==> src/rtl/arb_types.sv <==
// Shared types for the I/D-cache physical-memory arbiter.
package arb_types;

    localparam int ADDR_W = 32;
    localparam int LINE_W = 256;

    typedef enum logic [1:0] {
        IDLE,
        SERVE_I,
        SERVE_D
    } arb_state_t;

    typedef enum logic {
        GRANT_I,
        GRANT_D
    } grant_t;

endpackage

==> src/rtl/arb_priority.sv <==
// Combinational winner selection between the I-cache and D-cache requests.
// ARB_ROUND_ROBIN_EN: alternate on conflicts using the last-grant bit; otherwise D wins conflicts.
module arb_priority
    import arb_types::*;
(
`ifdef ARB_ROUND_ROBIN_EN
    input  grant_t last_grant,
`endif
    input  logic   req_i,
    input  logic   req_d,
    output logic   any_req,
    output grant_t winner
);

    always_comb begin
        any_req = req_i | req_d;
`ifdef ARB_ROUND_ROBIN_EN
        if (req_i && req_d) begin
            winner = (last_grant == GRANT_D) ? GRANT_I : GRANT_D;
        end else begin
            winner = req_d ? GRANT_D : GRANT_I;
        end
`else
        winner = req_d ? GRANT_D : GRANT_I;
`endif
    end

endmodule

==> src/rtl/cache_arbiter.sv <==
// Shares the single cacheline-adaptor port between the I-cache and D-cache.
// ARB_ROUND_ROBIN_EN selects round-robin conflict resolution instead of fixed D priority.
module cache_arbiter
    import arb_types::*;
(
    input  logic              clk,
    input  logic              rst,
    input  logic              i_pmem_read,
    input  logic [ADDR_W-1:0] i_pmem_address,
    output logic [LINE_W-1:0] i_pmem_rdata,
    output logic              i_pmem_resp,
    input  logic              d_pmem_read,
    input  logic              d_pmem_write,
    input  logic [ADDR_W-1:0] d_pmem_address,
    input  logic [LINE_W-1:0] d_pmem_wdata,
    output logic [LINE_W-1:0] d_pmem_rdata,
    output logic              d_pmem_resp,
    output logic              pmem_read,
    output logic              pmem_write,
    output logic [ADDR_W-1:0] pmem_address,
    output logic [LINE_W-1:0] pmem_wdata,
    input  logic [LINE_W-1:0] pmem_rdata,
    input  logic              pmem_resp
);

    arb_state_t state_q, state_d;
    logic       any_req;
    grant_t     winner;

`ifdef ARB_ROUND_ROBIN_EN
    grant_t last_grant_q, last_grant_d;
`endif

    arb_priority u_prio (
`ifdef ARB_ROUND_ROBIN_EN
        .last_grant (last_grant_q),
`endif
        .req_i      (i_pmem_read),
        .req_d      (d_pmem_read | d_pmem_write),
        .any_req    (any_req),
        .winner     (winner)
    );

    // Read data is broadcast; only the resp strobe qualifies it per requester.
    assign i_pmem_rdata = pmem_rdata;
    assign d_pmem_rdata = pmem_rdata;
    assign pmem_wdata   = d_pmem_wdata;

    always_comb begin
        state_d      = state_q;
`ifdef ARB_ROUND_ROBIN_EN
        last_grant_d = last_grant_q;
`endif
        pmem_read    = 1'b0;
        pmem_write   = 1'b0;
        pmem_address = d_pmem_address;
        i_pmem_resp  = 1'b0;
        d_pmem_resp  = 1'b0;
        case (state_q)
            IDLE: begin
                if (any_req) begin
                    state_d      = (winner == GRANT_D) ? SERVE_D : SERVE_I;
`ifdef ARB_ROUND_ROBIN_EN
                    last_grant_d = winner;
`endif
                end
            end
            SERVE_I: begin
                pmem_read    = i_pmem_read;
                pmem_address = i_pmem_address;
                i_pmem_resp  = pmem_resp;
                if (pmem_resp) state_d = IDLE;
            end
            SERVE_D: begin
                pmem_read    = d_pmem_read;
                pmem_write   = d_pmem_write;
                d_pmem_resp  = pmem_resp;
                if (pmem_resp) state_d = IDLE;
            end
            default: state_d = IDLE;
        endcase
    end

    always_ff @(posedge clk) begin
        if (rst) begin
            state_q <= IDLE;
        end else begin
            state_q <= state_d;
        end
    end

`ifdef ARB_ROUND_ROBIN_EN
    // Reset value makes the I-cache the favoured requester on the first conflict.
    always_ff @(posedge clk) begin
        if (rst) begin
            last_grant_q <= GRANT_D;
        end else begin
            last_grant_q <= last_grant_d;
        end
    end
`endif

    a_i_hold: assert property (@(posedge clk) disable iff (rst)
        (state_q == SERVE_I) |-> i_pmem_read)
        else $error("i_pmem_read dropped while granted");

    a_d_hold: assert property (@(posedge clk) disable iff (rst)
        (state_q == SERVE_D) |-> (d_pmem_read | d_pmem_write))
        else $error("D-cache request dropped while granted");

    a_d_rw: assert property (@(posedge clk) disable iff (rst)
        !(d_pmem_read && d_pmem_write))
        else $error("d_pmem_read and d_pmem_write asserted together");

endmodule
==> config.mk <==
export PLATFORM = asap7
export DESIGN_NAME = cache_arbiter
export DESIGN_NICKNAME = d
export VERILOG_FILES = /design/src/rtl/arb_types.sv /design/src/rtl/arb_priority.sv /design/src/rtl/cache_arbiter.sv
export SDC_FILE = /design/constraint.sdc
export NUM_CORES = 1
export LEC_CHECK = 0
export ABC_AREA = 1
export ABC_CLOCK_PERIOD_IN_PS = 265
export BUFFER_PORTS_ARGS = -buffer_cell BUFx4_ASAP7_75t_R
export CAP_MARGIN = 20
export CORE_AREA = 1 1 46.8 47
export CORNER = TC
export CTS_BUF_LIST = BUFx8_ASAP7_75t_R
export DETAILED_ROUTE_END_ITERATION = 8
export DIE_AREA = 0 0 47.8 48
export GPL_TIMING_DRIVEN = 0
export PLACE_DENSITY = 0.3
export SYNTH_ARGS = -nofsm -noshare
export SYNTH_HDL_FRONTEND = slang
export SYNTH_HIERARCHICAL = 1
export SYNTH_MINIMUM_KEEP_SIZE = 0
export SYNTH_SLANG_ARGS = --single-unit
==> constraint.sdc <==
# times in ps, capacitances in fF
create_clock -name clk -period 265 [get_ports clk]
set_input_delay 13.25 -clock clk [delete_from_list [all_inputs] [get_ports clk]]
set_output_delay 13.25 -clock clk [all_outputs]
set_load 2 [all_outputs]
==> results.json, run 1 <==
{
  "synth_top_cell_by_area": "BUFx2",
  "cts.reportedPaths.clkPinSlew_ps": 8,
  "crit_path_frequent_cell": "BUFx12f",
  "reg_top3": "state_q (2)",
  "outcome": "complete, but fails checks",
  "path_max_fanout": 8,
  "r2r.worst_path.cells": 5,
  "ant_nets": 0,
  "dieArea_sq_um": 2290,
  "drt_iter0_drc": 67,
  "tns_ps": -246,
  "io_pins": 1386,
  "drive_gt1_share_pct": 94.6,
  "top_register": "state_q",
  "slew_headroom_pct": 78.0,
  "cp.arrival_ps": 267,
  "setup_violations": 29,
  "p_per_area_nw_per_um2": 5040,
  "die_h_microns": 48,
  "num_vias": 11200,
  "drt_first_pass_iters": 4,
  "netlist.area_leader.share_pct": 81.9,
  "stdcell_area_sq_um": 174,
  "first_global_vias": 10900,
  "cts_tree": "built",
  "grt_pass1_wl_microns": 20000,
  "fin_crit_ps": 280,
  "dp.final_hpwl_microns": 17700,
  "hp-class": "primary input to register",
  "cp_top_family": "buffers and inverters",
  "wirelength_microns": 18000,
  "syn_inst": 899,
  "placed_area_sq_um": 170,
  "timing.final.crit_share_pct": 106,
  "pre_cts_ws_ps": -7.51,
  "area_growth_pct": 154,
  "grt.overflow.total": 0,
  "skew_ps": 0.328,
  "multiInputGateArea_sq_um": 9.45,
  "setup_slack_ps": -15.4,
  "clk_latency_ps": 41,
  "port_buffers": 873,
  "ctsRootBufferMaster": "BUFx8",
  "hold_depth": 3,
  "numClockSinks": 2,
  "crit_required_ps": 252,
  "fillCellCount": 8180,
  "synth_area_sq_um": 68.5,
  "initial_core_util_pct": 3.26,
  "wire_per_inst_microns": 8.14,
  "finalHoldViolations": 0,
  "num_rows": 170,
  "synth_seq_area_share_pct": 0.852,
  "p_leak_nw": 176,
  "ys_types": 18,
  "synth_nets": 1481,
  "critPathCaptureType": "output pin",
  "synth-seq-cells": 2,
  "place.gp.congestion": 0.662,
  "die_w_microns": 47.8,
  "critPathBufInv": 5,
  "post_drt_via_cell_ratio": 5.07,
  "gr-usage-all-layers_pct": 8.98,
  "core_area_sq_um": 2100,
  "violations": "setup timing",
  "finalMaxSlewViolations": 0,
  "synthTopCellsByArea": "BUFx2, OAI21x1, NAND2x1",
  "slowest_stage": "DFFHQNx2",
  "max_cap_violations": 0,
  "critical_path.cell_chain": "INVx3, NAND2x2, BUFx12f, BUFx12f, BUFx6f, OAI21x1, BUFx4",
  "tightest_slew_ps": 70.2,
  "critPathMaxStageDelay_ps": 62,
  "grt_max_degree": 11,
  "crit_cells": 7,
  "rsz0062_at_grt": "true",
  "synth-warning-count": 33,
  "start_kind": "register",
  "largest_reg_flops": 2,
  "drc": 0,
  "final-seq-area_sq_um": 0.598,
  "cts_made_buffers": 3,
  "layout.nets": 2375,
  "crit_type": "register to output pin",
  "p_total_mw": 0.877,
  "htreeDepth": 1,
  "clock.fmax_ghz": 3.57,
  "clockBufferDepth": 2,
  "n_antenna_cell": 0,
  "postSynthAreaPerCell_sq_um": 0.0762,
  "irDropWorstVdd_mv": 0.870
}
## cells by family (layout without fill, tap and decap cells)
family	Yosys count	in the layout	share of synthesized area, %
flip-flops	2	2	0.852
buffers and inverters	816	1708	86.0
AND/OR/NAND/NOR	46	46	7.11
AO/OA/AOI/OAI	35	35	6.00
## cells in the final DEF, fill, tap and decap left out, drive strengths merged
| master | Yosys | layout |
|---|---|---|
| NAND3 | 2 | 2 |
| INV | 40 | 40 |
| OR2 | 1 | 1 |
| DFFHQN | 2 | 2 |
| NAND2 | 37 | 37 |
| BUF | 776 | 1668 |
| AOI21 | 2 | 2 |
| OAI21 | 32 | 32 |
| AND2 | 2 | 2 |
| OAI22 | 1 | 1 |
| NOR2 | 3 | 3 |
| AND3 | 1 | 1 |
## where the power goes
part | internal (mW) | switching (mW)
Combinational | 0.481 | 0.342
Clock | 0.0379 | 0.00608
Sequential | 0.0102 | 0.000764
Total | 0.529 | 0.348
## per-stage QoR
stage | cells | utilization, % | hold WS, ps
after floorplan | 899 | - | 7.96
after global placement | 2198 | 8.10 | 33.9
after detailed placement | 2198 | 8.10 | 33.5
after CTS | 2211 | 8.22 | 1.51
after global routing | 2217 | 8.30 | 4.61
final | 2217 | 8.30 | 4.23
## synth_stat cells
cell,count
INVx2,2
NAND2x1,25
NAND2x2,12
BUFx4f,3
OAI21x1,32
DFFHQNx1,2
NAND3x1,2
NOR2x1,3
AOI21x1,2
OR2x2,1
OAI22x1,1
AND2x2,2
INVx3,1
BUFx2,769
BUFx12f,2
AND3x1,1
INVx1,37
BUFx3,2
## worst min-delay path, stage by stage
cell     delay [ps]
BUFx2            13
BUFx4            23
AOI21x1           9
## path summary, 6_finish.rpt
kind | start | endpoint | slack, ps
max | state_q[0] | pmem_address[24] | -15
min | rst | state_q[0] | 4
max reg2reg | state_q[0] | state_q[0] | 119
min reg2reg | state_q[1] | state_q[0] | 96
## metal layers
metal  wire (microns)  global-route usage [%]
M5               3330                    9.72
M4               5370                    14.8
M6                 13                 0.00269
M2               3780                    9.97
M7                  5                       0
M3               5550                    12.1
## final cells by class
type                       count  area share [%]
buffer                       775            33.1
sequential                     2           0.343
tap                          426            7.13
timing repair buffer         890            52.7
multi-input combinational     81            5.42
clock buffer                   3           0.301
inverter                      40            1.04
## timing repair
| action | 4_1_cts | 5_1_grt |
|---|---|---|
| hold endpoints to repair | 2 | 0 |
| pin swaps | 2 | 7 |
| gates resized for setup | 31 | 21 |
| setup buffers | 8 | 5 |
| endpoints found under the setup margin | 33 | 32 |
| hold buffers | 1 | 0 |
| cloned | 1 | 2 |
No activity file was read; power rests on OpenSTA's default activity.
==> run 2, diff against run 1 <==
- ABC_AREA: 1 -> unset
- CORE_AREA: 1 1 46.8 47 -> 1 1 46.9 47.1
- CTS_BUF_LIST: BUFx8_ASAP7_75t_R -> BUFx2_ASAP7_75t_R BUFx4_ASAP7_75t_R BUFx8_ASAP7_75t_R
- DIE_AREA: 0 0 47.8 48 -> 0 0 47.9 48.1
- SYNTH_HIERARCHICAL: 1 -> unset
- SYNTH_MINIMUM_KEEP_SIZE: 0 -> unset
==> run 2 against run 1 <==
Net effect: the run still ends with setup timing unresolved; first-iteration DRC count grew 28%; clock power is essentially flat; fmax grew 4.8%; flip-flop and latch count is the same; final area shrank 1.5%; core utilization shrank 0.14 points; via count grew 2.4%; total power shrank 2.2%; combinational power shrank 2%; critical path type unchanged; critical endpoint is now pmem_address[15]; highest routed layer unchanged.
==> results.json, run 2 <==
{
  "core_area_sq_um": 2100,
  "outcome": "complete, but fails checks",
  "clock.fmax_ghz": 3.74,
  "tightest_slew_ps": 48.0,
  "ant_nets": 0,
  "largest_reg_flops": 2,
  "post_drt_via_cell_ratio": 5.29,
  "gr-usage-all-layers_pct": 9.10,
  "slew_headroom_pct": 85.0,
  "htreeDepth": 1,
  "path_max_fanout": 6,
  "reg_top3": "state_q (2)",
  "yosys_most_used_dff": "DFFHQNx1",
  "die_h_microns": 48.1,
  "synthArstFlopShare_pct": 0,
  "critical_path.cell_chain": "BUFx12, INVx11, NAND2x2, BUFx12f, BUFx12f, AO21x2, BUFx6f",
  "port_buffers": 873,
  "dr.max_layer_used": "M7",
  "finalHoldViolations": 0,
  "initial_core_util_pct": 3.13,
  "critPathCaptureType": "output pin",
  "crit_path_frequent_cell": "BUFx12f",
  "rr_startpoint": "state_q[1]",
  "synth_commonest_cells": "BUFx2, AND3x1, AO21x2",
  "place.gp.congestion": 0.649,
  "violations": "setup timing",
  "cp-startpoint": "state_q[0]",
  "cts.reportedPaths.clkPinSlew_ps": 8,
  "n_antenna_cell": 0,
  "yosysMostFrequentCell": "BUFx2",
  "dp.final_hpwl_microns": 17900,
  "syn_inst": 862,
  "postSynthAreaPerCell_sq_um": 0.0765,
  "num_vias": 11500,
  "synth-warning-count": 1,
  "cp.arrival_ps": 254,
  "p_total_mw": 0.858,
  "start_kind": "register",
  "skew_ps": 0.358,
  "wire_per_inst_microns": 8.40,
  "area_growth_pct": 160,
  "wirelength_microns": 18300,
  "crit_type": "register to output pin",
  "netlist.area_leader.share_pct": 84.9,
  "io_pins": 1386,
  "fin_util_pct": 8.15,
  "ctsRootBufferMaster": "BUFx8",
  "timing.final.crit_share_pct": 101,
  "hp-class": "primary input to register",
  "critPathMaxStageDelay_ps": 51,
  "crit_required_ps": 252,
  "final_common_cell": "BUFx4",
  "num_rows": 170,
  "top_register": "state_q",
  "setup_slack_ps": -2.67,
  "drt_iter0_drc": 86,
  "synth-seq-cells": 2,
  "max_cap_violations": 0,
  "cp_top_family": "buffers and inverters",
  "synth_seq_area_share_pct": 0.884,
  "drt_first_pass_iters": 4,
  "drt-m2-wl_microns": 4260,
  "layout_common_cells": "BUFx4, BUFx2, AND3x1",
  "setup_violations": 5,
  "drc": 0,
  "irDropWorstVdd_mv": 1.58,
  "dieArea_sq_um": 2300,
  "ys_types": 17,
  "cts_made_buffers": 3,
  "fillCellCount": 8229,
  "grt_pass1_wl_microns": 20400,
  "wl_m4_microns": 5180,
  "clk_latency_ps": 40,
  "grt.overflow.total": 0,
  "min-delay-start": "rst",
  "fin_crit_ps": 268,
  "synth_area_sq_um": 65.9,
  "synthTopCellsByArea": "BUFx2, AND3x1, AO21x2",
  "synth_top_cell_by_area": "BUFx2",
  "p_leak_nw": 178,
  "slowest_stage": "DFFHQNx1",
  "first_global_vias": 11000,
  "layout.nets": 2335,
  "numClockSinks": 2,
  "synth_nets": 1444,
  "rsz0062_at_grt": "true",
  "cts_tree": "built",
  "finalMaxSlewViolations": 0,
  "clockBufferDepth": 2,
  "drive_gt1_share_pct": 97.4,
  "die_w_microns": 47.9,
  "m3_length_microns": 5610,
  "grt_max_degree": 11,
  "p_per_area_nw_per_um2": 5000,
  "critPathBufInv": 5
}
[run 2: changes by cell type after synthesis, moves of 4 or more]
cell and delta:
AND3x1 +37, INVx1 -36, OAI21x1 -32, AO21x2 +30, NAND2x1 -24, NAND2x2 -10
BUFx6f +4
[run 2: cell type report]
| type | instances | area (sq um) | area share (%) |
|---|---|---|---|
| Buffer | 779 | 58.1 | 33.8 |
| Tap cell | 426 | 12.4 | 7.24 |
| Timing Repair Buffer | 886 | 92.2 | 53.8 |
| Multi-Input combinational cell | 78 | 7.44 | 4.33 |
| Clock buffer | 3 | 0.525 | 0.306 |
| Sequential cell | 2 | 0.598 | 0.348 |
| Inverter | 3 | 0.292 | 0.170 |
[run 2: worst paths after layout]
kind / end / depth (start not counted) / slack [ps]
worst max register to register: state_q[1] / 5 / 88
worst min register to register: state_q[1] / 3 / 103
worst max-delay path: pmem_address[15] / 7 / -3
worst min-delay path: state_q[1] / 3 / 6
[run 2: where the power goes]
part	total (mW)	switching [mW]	internal, mW
clock network	0.0441	0.00614	0.0379
registers	0.0103	0.000398	0.00985
logic	0.803	0.327	0.476
total	0.858	0.334	0.524
[run 2: worst reg2reg max path: stages (launching register included)]
cell and delay [ps]:
DFFHQNx2 57, BUFx6f 26, BUFx3 23, INVx2 11
NAND2x1 13, AND4x2 35
[run 2: logic make-up after synthesis]
kind of cell,synth area share [%]
buffers and inverters,87.8
and+or+nand+nor,6.19
AOI/OAI and AO/OA,5.09
DFF,0.884
[run 2: per-layer routing]
layer	vias to the layer above	GRT usage (%)
M1	3656	-
M5	33	8.96
M7	-	0.0526
M2	5030	11.3
M4	833	14.4
M6	6	0.156
M3	1950	12.3
[run 2: timing repair]
action | CTS | global route
setup buffers | 7 | 2
gates cloned | 4 | 0
endpoints found under the setup margin | 30 | 31
hold buffers | 0 | 0
hold endpoints to repair | 0 | 0
pin swaps | 9 | 9
gates resized for setup | 74 | 7
[run 2: metrics by stage]
stage               hold WS, ps  cell area, sq um  setup slack, ps  cells  TNS (ps)
finish                     5.56               172            -2.67   2177     -8.70
global route               7.79               172            -20.7   2177      -349
CTS                        6.13               171            -13.5   2175      -109
detailed placement         51.3               167             5.48   2161         0
global placement           51.2               167             6.77   2161         0
floorplan                  23.7              65.9             90.6    862         0
==> run 3, diff against run 2 <==
- REMOVE_ABC_BUFFERS: unset -> 1
- TNS_END_PERCENT: unset -> 5
==> run 3 against run 2 <==
Net effect: the run still ends with setup timing unresolved; sequential power is 8% higher; register-to-register slack worse by 19 ps; core utilization fell by 6.5 points; critical path type unchanged; critical endpoint is now pmem_address[16]; largest cell class unchanged; highest routed layer unchanged.
==> results.json, run 3 (synthesized netlist as in run 2, its figures left out) <==
{
  "grt_max_degree": 19,
  "finalHoldViolations": 0,
  "die_w_microns": 47.9,
  "p_per_area_nw_per_um2": 4570,
  "clk_latency_ps": 40,
  "dp.final_hpwl_microns": 36200,
  "hold_depth": 3,
  "crit_type": "register to output pin",
  "drt_first_pass_iters": 5,
  "tns_ps": -35.6,
  "outcome": "complete, but fails checks",
  "switching_share_pct": 27.5,
  "wire_per_inst_microns": 59.2,
  "fin_util_pct": 1.66,
  "numClockSinks": 2,
  "cts.reportedPaths.clkPinSlew_ps": 8,
  "violations": "setup timing",
  "area_growth_pct": -46.9,
  "max_cap_violations": 0,
  "irDropWorstVdd_mv": 1.30,
  "m3_length_microns": 2690,
  "ant_nets": 0,
  "crit_required_ps": 252,
  "p_leak_nw": 27.5,
  "largest_reg_flops": 2,
  "intPower_mw": 0.116,
  "start_kind": "register",
  "critPathBufInv": 3,
  "tightest_slew_ps": 43.5,
  "drc": 0,
  "core_area_sq_um": 2100,
  "comb_power_share_pct": 62.7,
  "layout_common_cells": "BUFx4, AND3x1, AO21x2",
  "num_rows": 170,
  "post_drt_via_cell_ratio": 8.50,
  "top_register": "state_q",
  "cp.arrival_ps": 255,
  "drive_gt1_share_pct": 78.9,
  "drt-m2-wl_microns": 475,
  "layout.nets": 792,
  "r2r_setup_slack_ps": 70,
  "first_global_vias": 3622,
  "rsz0062_at_grt": "true",
  "min-delay-start": "rst",
  "min_to": "state_q[1]",
  "initial_core_util_pct": 3.13,
  "clock.fmax_ghz": 3.73,
  "n_antenna_cell": 0,
  "gr-usage-all-layers_pct": 18.8,
  "ctsRootBufferMaster": "BUFx8",
  "wl_m4_microns": 10400,
  "wirelength_microns": 37600,
  "slowest_stage": "DFFHQNx3",
  "skew_ps": 0.766,
  "p_seq_share_pct": 7.0,
  "dieArea_sq_um": 2300,
  "pre_cts_ws_ps": -97.3,
  "critPathMaxStageDelay_ps": 76,
  "clockBufferDepth": 2,
  "io_pins": 1386,
  "critical_path.cell_chain": "BUFx16f, BUFx4f, AND3x1, AO21x2, BUFx4",
  "path_max_fanout": 10,
  "port_buffers": 105,
  "die_h_microns": 48.1,
  "r2r-end": "state_q[1]",
  "power_switching_mw": 0.0440,
  "hp-class": "primary input to register",
  "setup_violations": 16,
  "grt_pass1_wl_microns": 38500,
  "rr_startpoint": "state_q[1]",
  "critPathCaptureType": "output pin",
  "htreeDepth": 1,
  "cp_top_family": "buffers and inverters",
  "final_common_cell": "BUFx4",
  "slew_headroom_pct": 86.4,
  "place.gp.congestion": 0.895,
  "p_clk_share_pct": 30.4,
  "drt_iter0_drc": 367,
  "cts_made_buffers": 3,
  "grt.overflow.total": 0,
  "timing.final.crit_share_pct": 101,
  "setup_slack_ps": -3.43,
  "fin_crit_ps": 268,
  "finalMaxSlewViolations": 0,
  "r2r.worst_path.cells": 4,
  "cts_tree": "built",
  "num_vias": 5399,
  "reg_top3": "state_q (2)"
}
## run 3: cell types whose count changed in the layout (fill, tap and decap cells not counted), sizes merged
cell and change:
BUF -1544, NAND2 +1, INV +1
## run 3: worst max path at each step
stage | from | end | cells after the start
floorplan | state_q[1] | pmem_address[0] | 2
global placement | state_q[1] | pmem_address[5] | 3
detailed placement | state_q[1] | pmem_address[1] | 4
CTS | state_q[1] | pmem_address[20] | 5
global route | state_q[1] | pmem_address[20] | 5
finish | state_q[1] | pmem_address[16] | 5
## run 3: what timing repair did
| action | 4_1_cts | 5_1_grt |
|---|---|---|
| gates cloned | 5 | 0 |
| pin swaps | 7 | 1 |
| resized for setup | 29 | 2 |
| endpoints found under the hold margin | 0 | 0 |
| setup buffers | 11 | 0 |
| endpoints found under the setup margin | 33 | 33 |
| hold buffers | 0 | 0 |
## run 3: power groups by stage
stage / Clock (mW) / Sequential, mW / Combinational (mW)
finish: 0.0486 / 0.0111 / 0.100
global route: 0.0503 / 0.0112 / 0.106
CTS: 0.0491 / 0.0111 / 0.103
detailed placement: 0 / 0.0144 / 0.0822
global placement: 0 / 0.0178 / 0.0765
floorplan: 0 / 0.0144 / 0.0248
## run 3: tightest hold or removal path, stage by stage
cell and delay, ps:
BUFx4 19, INVx1 8, AND4x2 17
## run 3: routing by layer
metal | part of all wire (%) | up-vias | global-route usage (%)
M2 | 1.3 | 908 | 1.20
M5 | 44 | 868 | 50.2
M6 | 9.3 | 384 | 16.4
M4 | 28 | 1651 | 29.4
M3 | 7.2 | 1016 | 5.01
M7 | 10 | - | 15.9
M1 | - | 572 | -
## run 3: area by class of cell
type | instances | area [sq um]
Sequential cell | 2 | 0.627
Timing Repair inverter | 1 | 0.117
Timing Repair Buffer | 120 | 13.4
Clock buffer | 4 | 0.598
Multi-Input combinational cell | 79 | 7.58
Inverter | 3 | 0.277
Tap cell | 426 | 12.4
Fill cell | 7166 | 2070
## run 3: metrics by stage
step	area, sq um	hold slack, ps	total power, mW	std cells
floorplan	8.27	23.7	0.0391	83
global placement	31.4	29.2	0.0943	614
detailed placement	31.7	29.2	0.0966	615
CTS	34.9	5.41	0.163	635
global route	35.0	6.77	0.167	635
finish	35.0	5.51	0.160	635
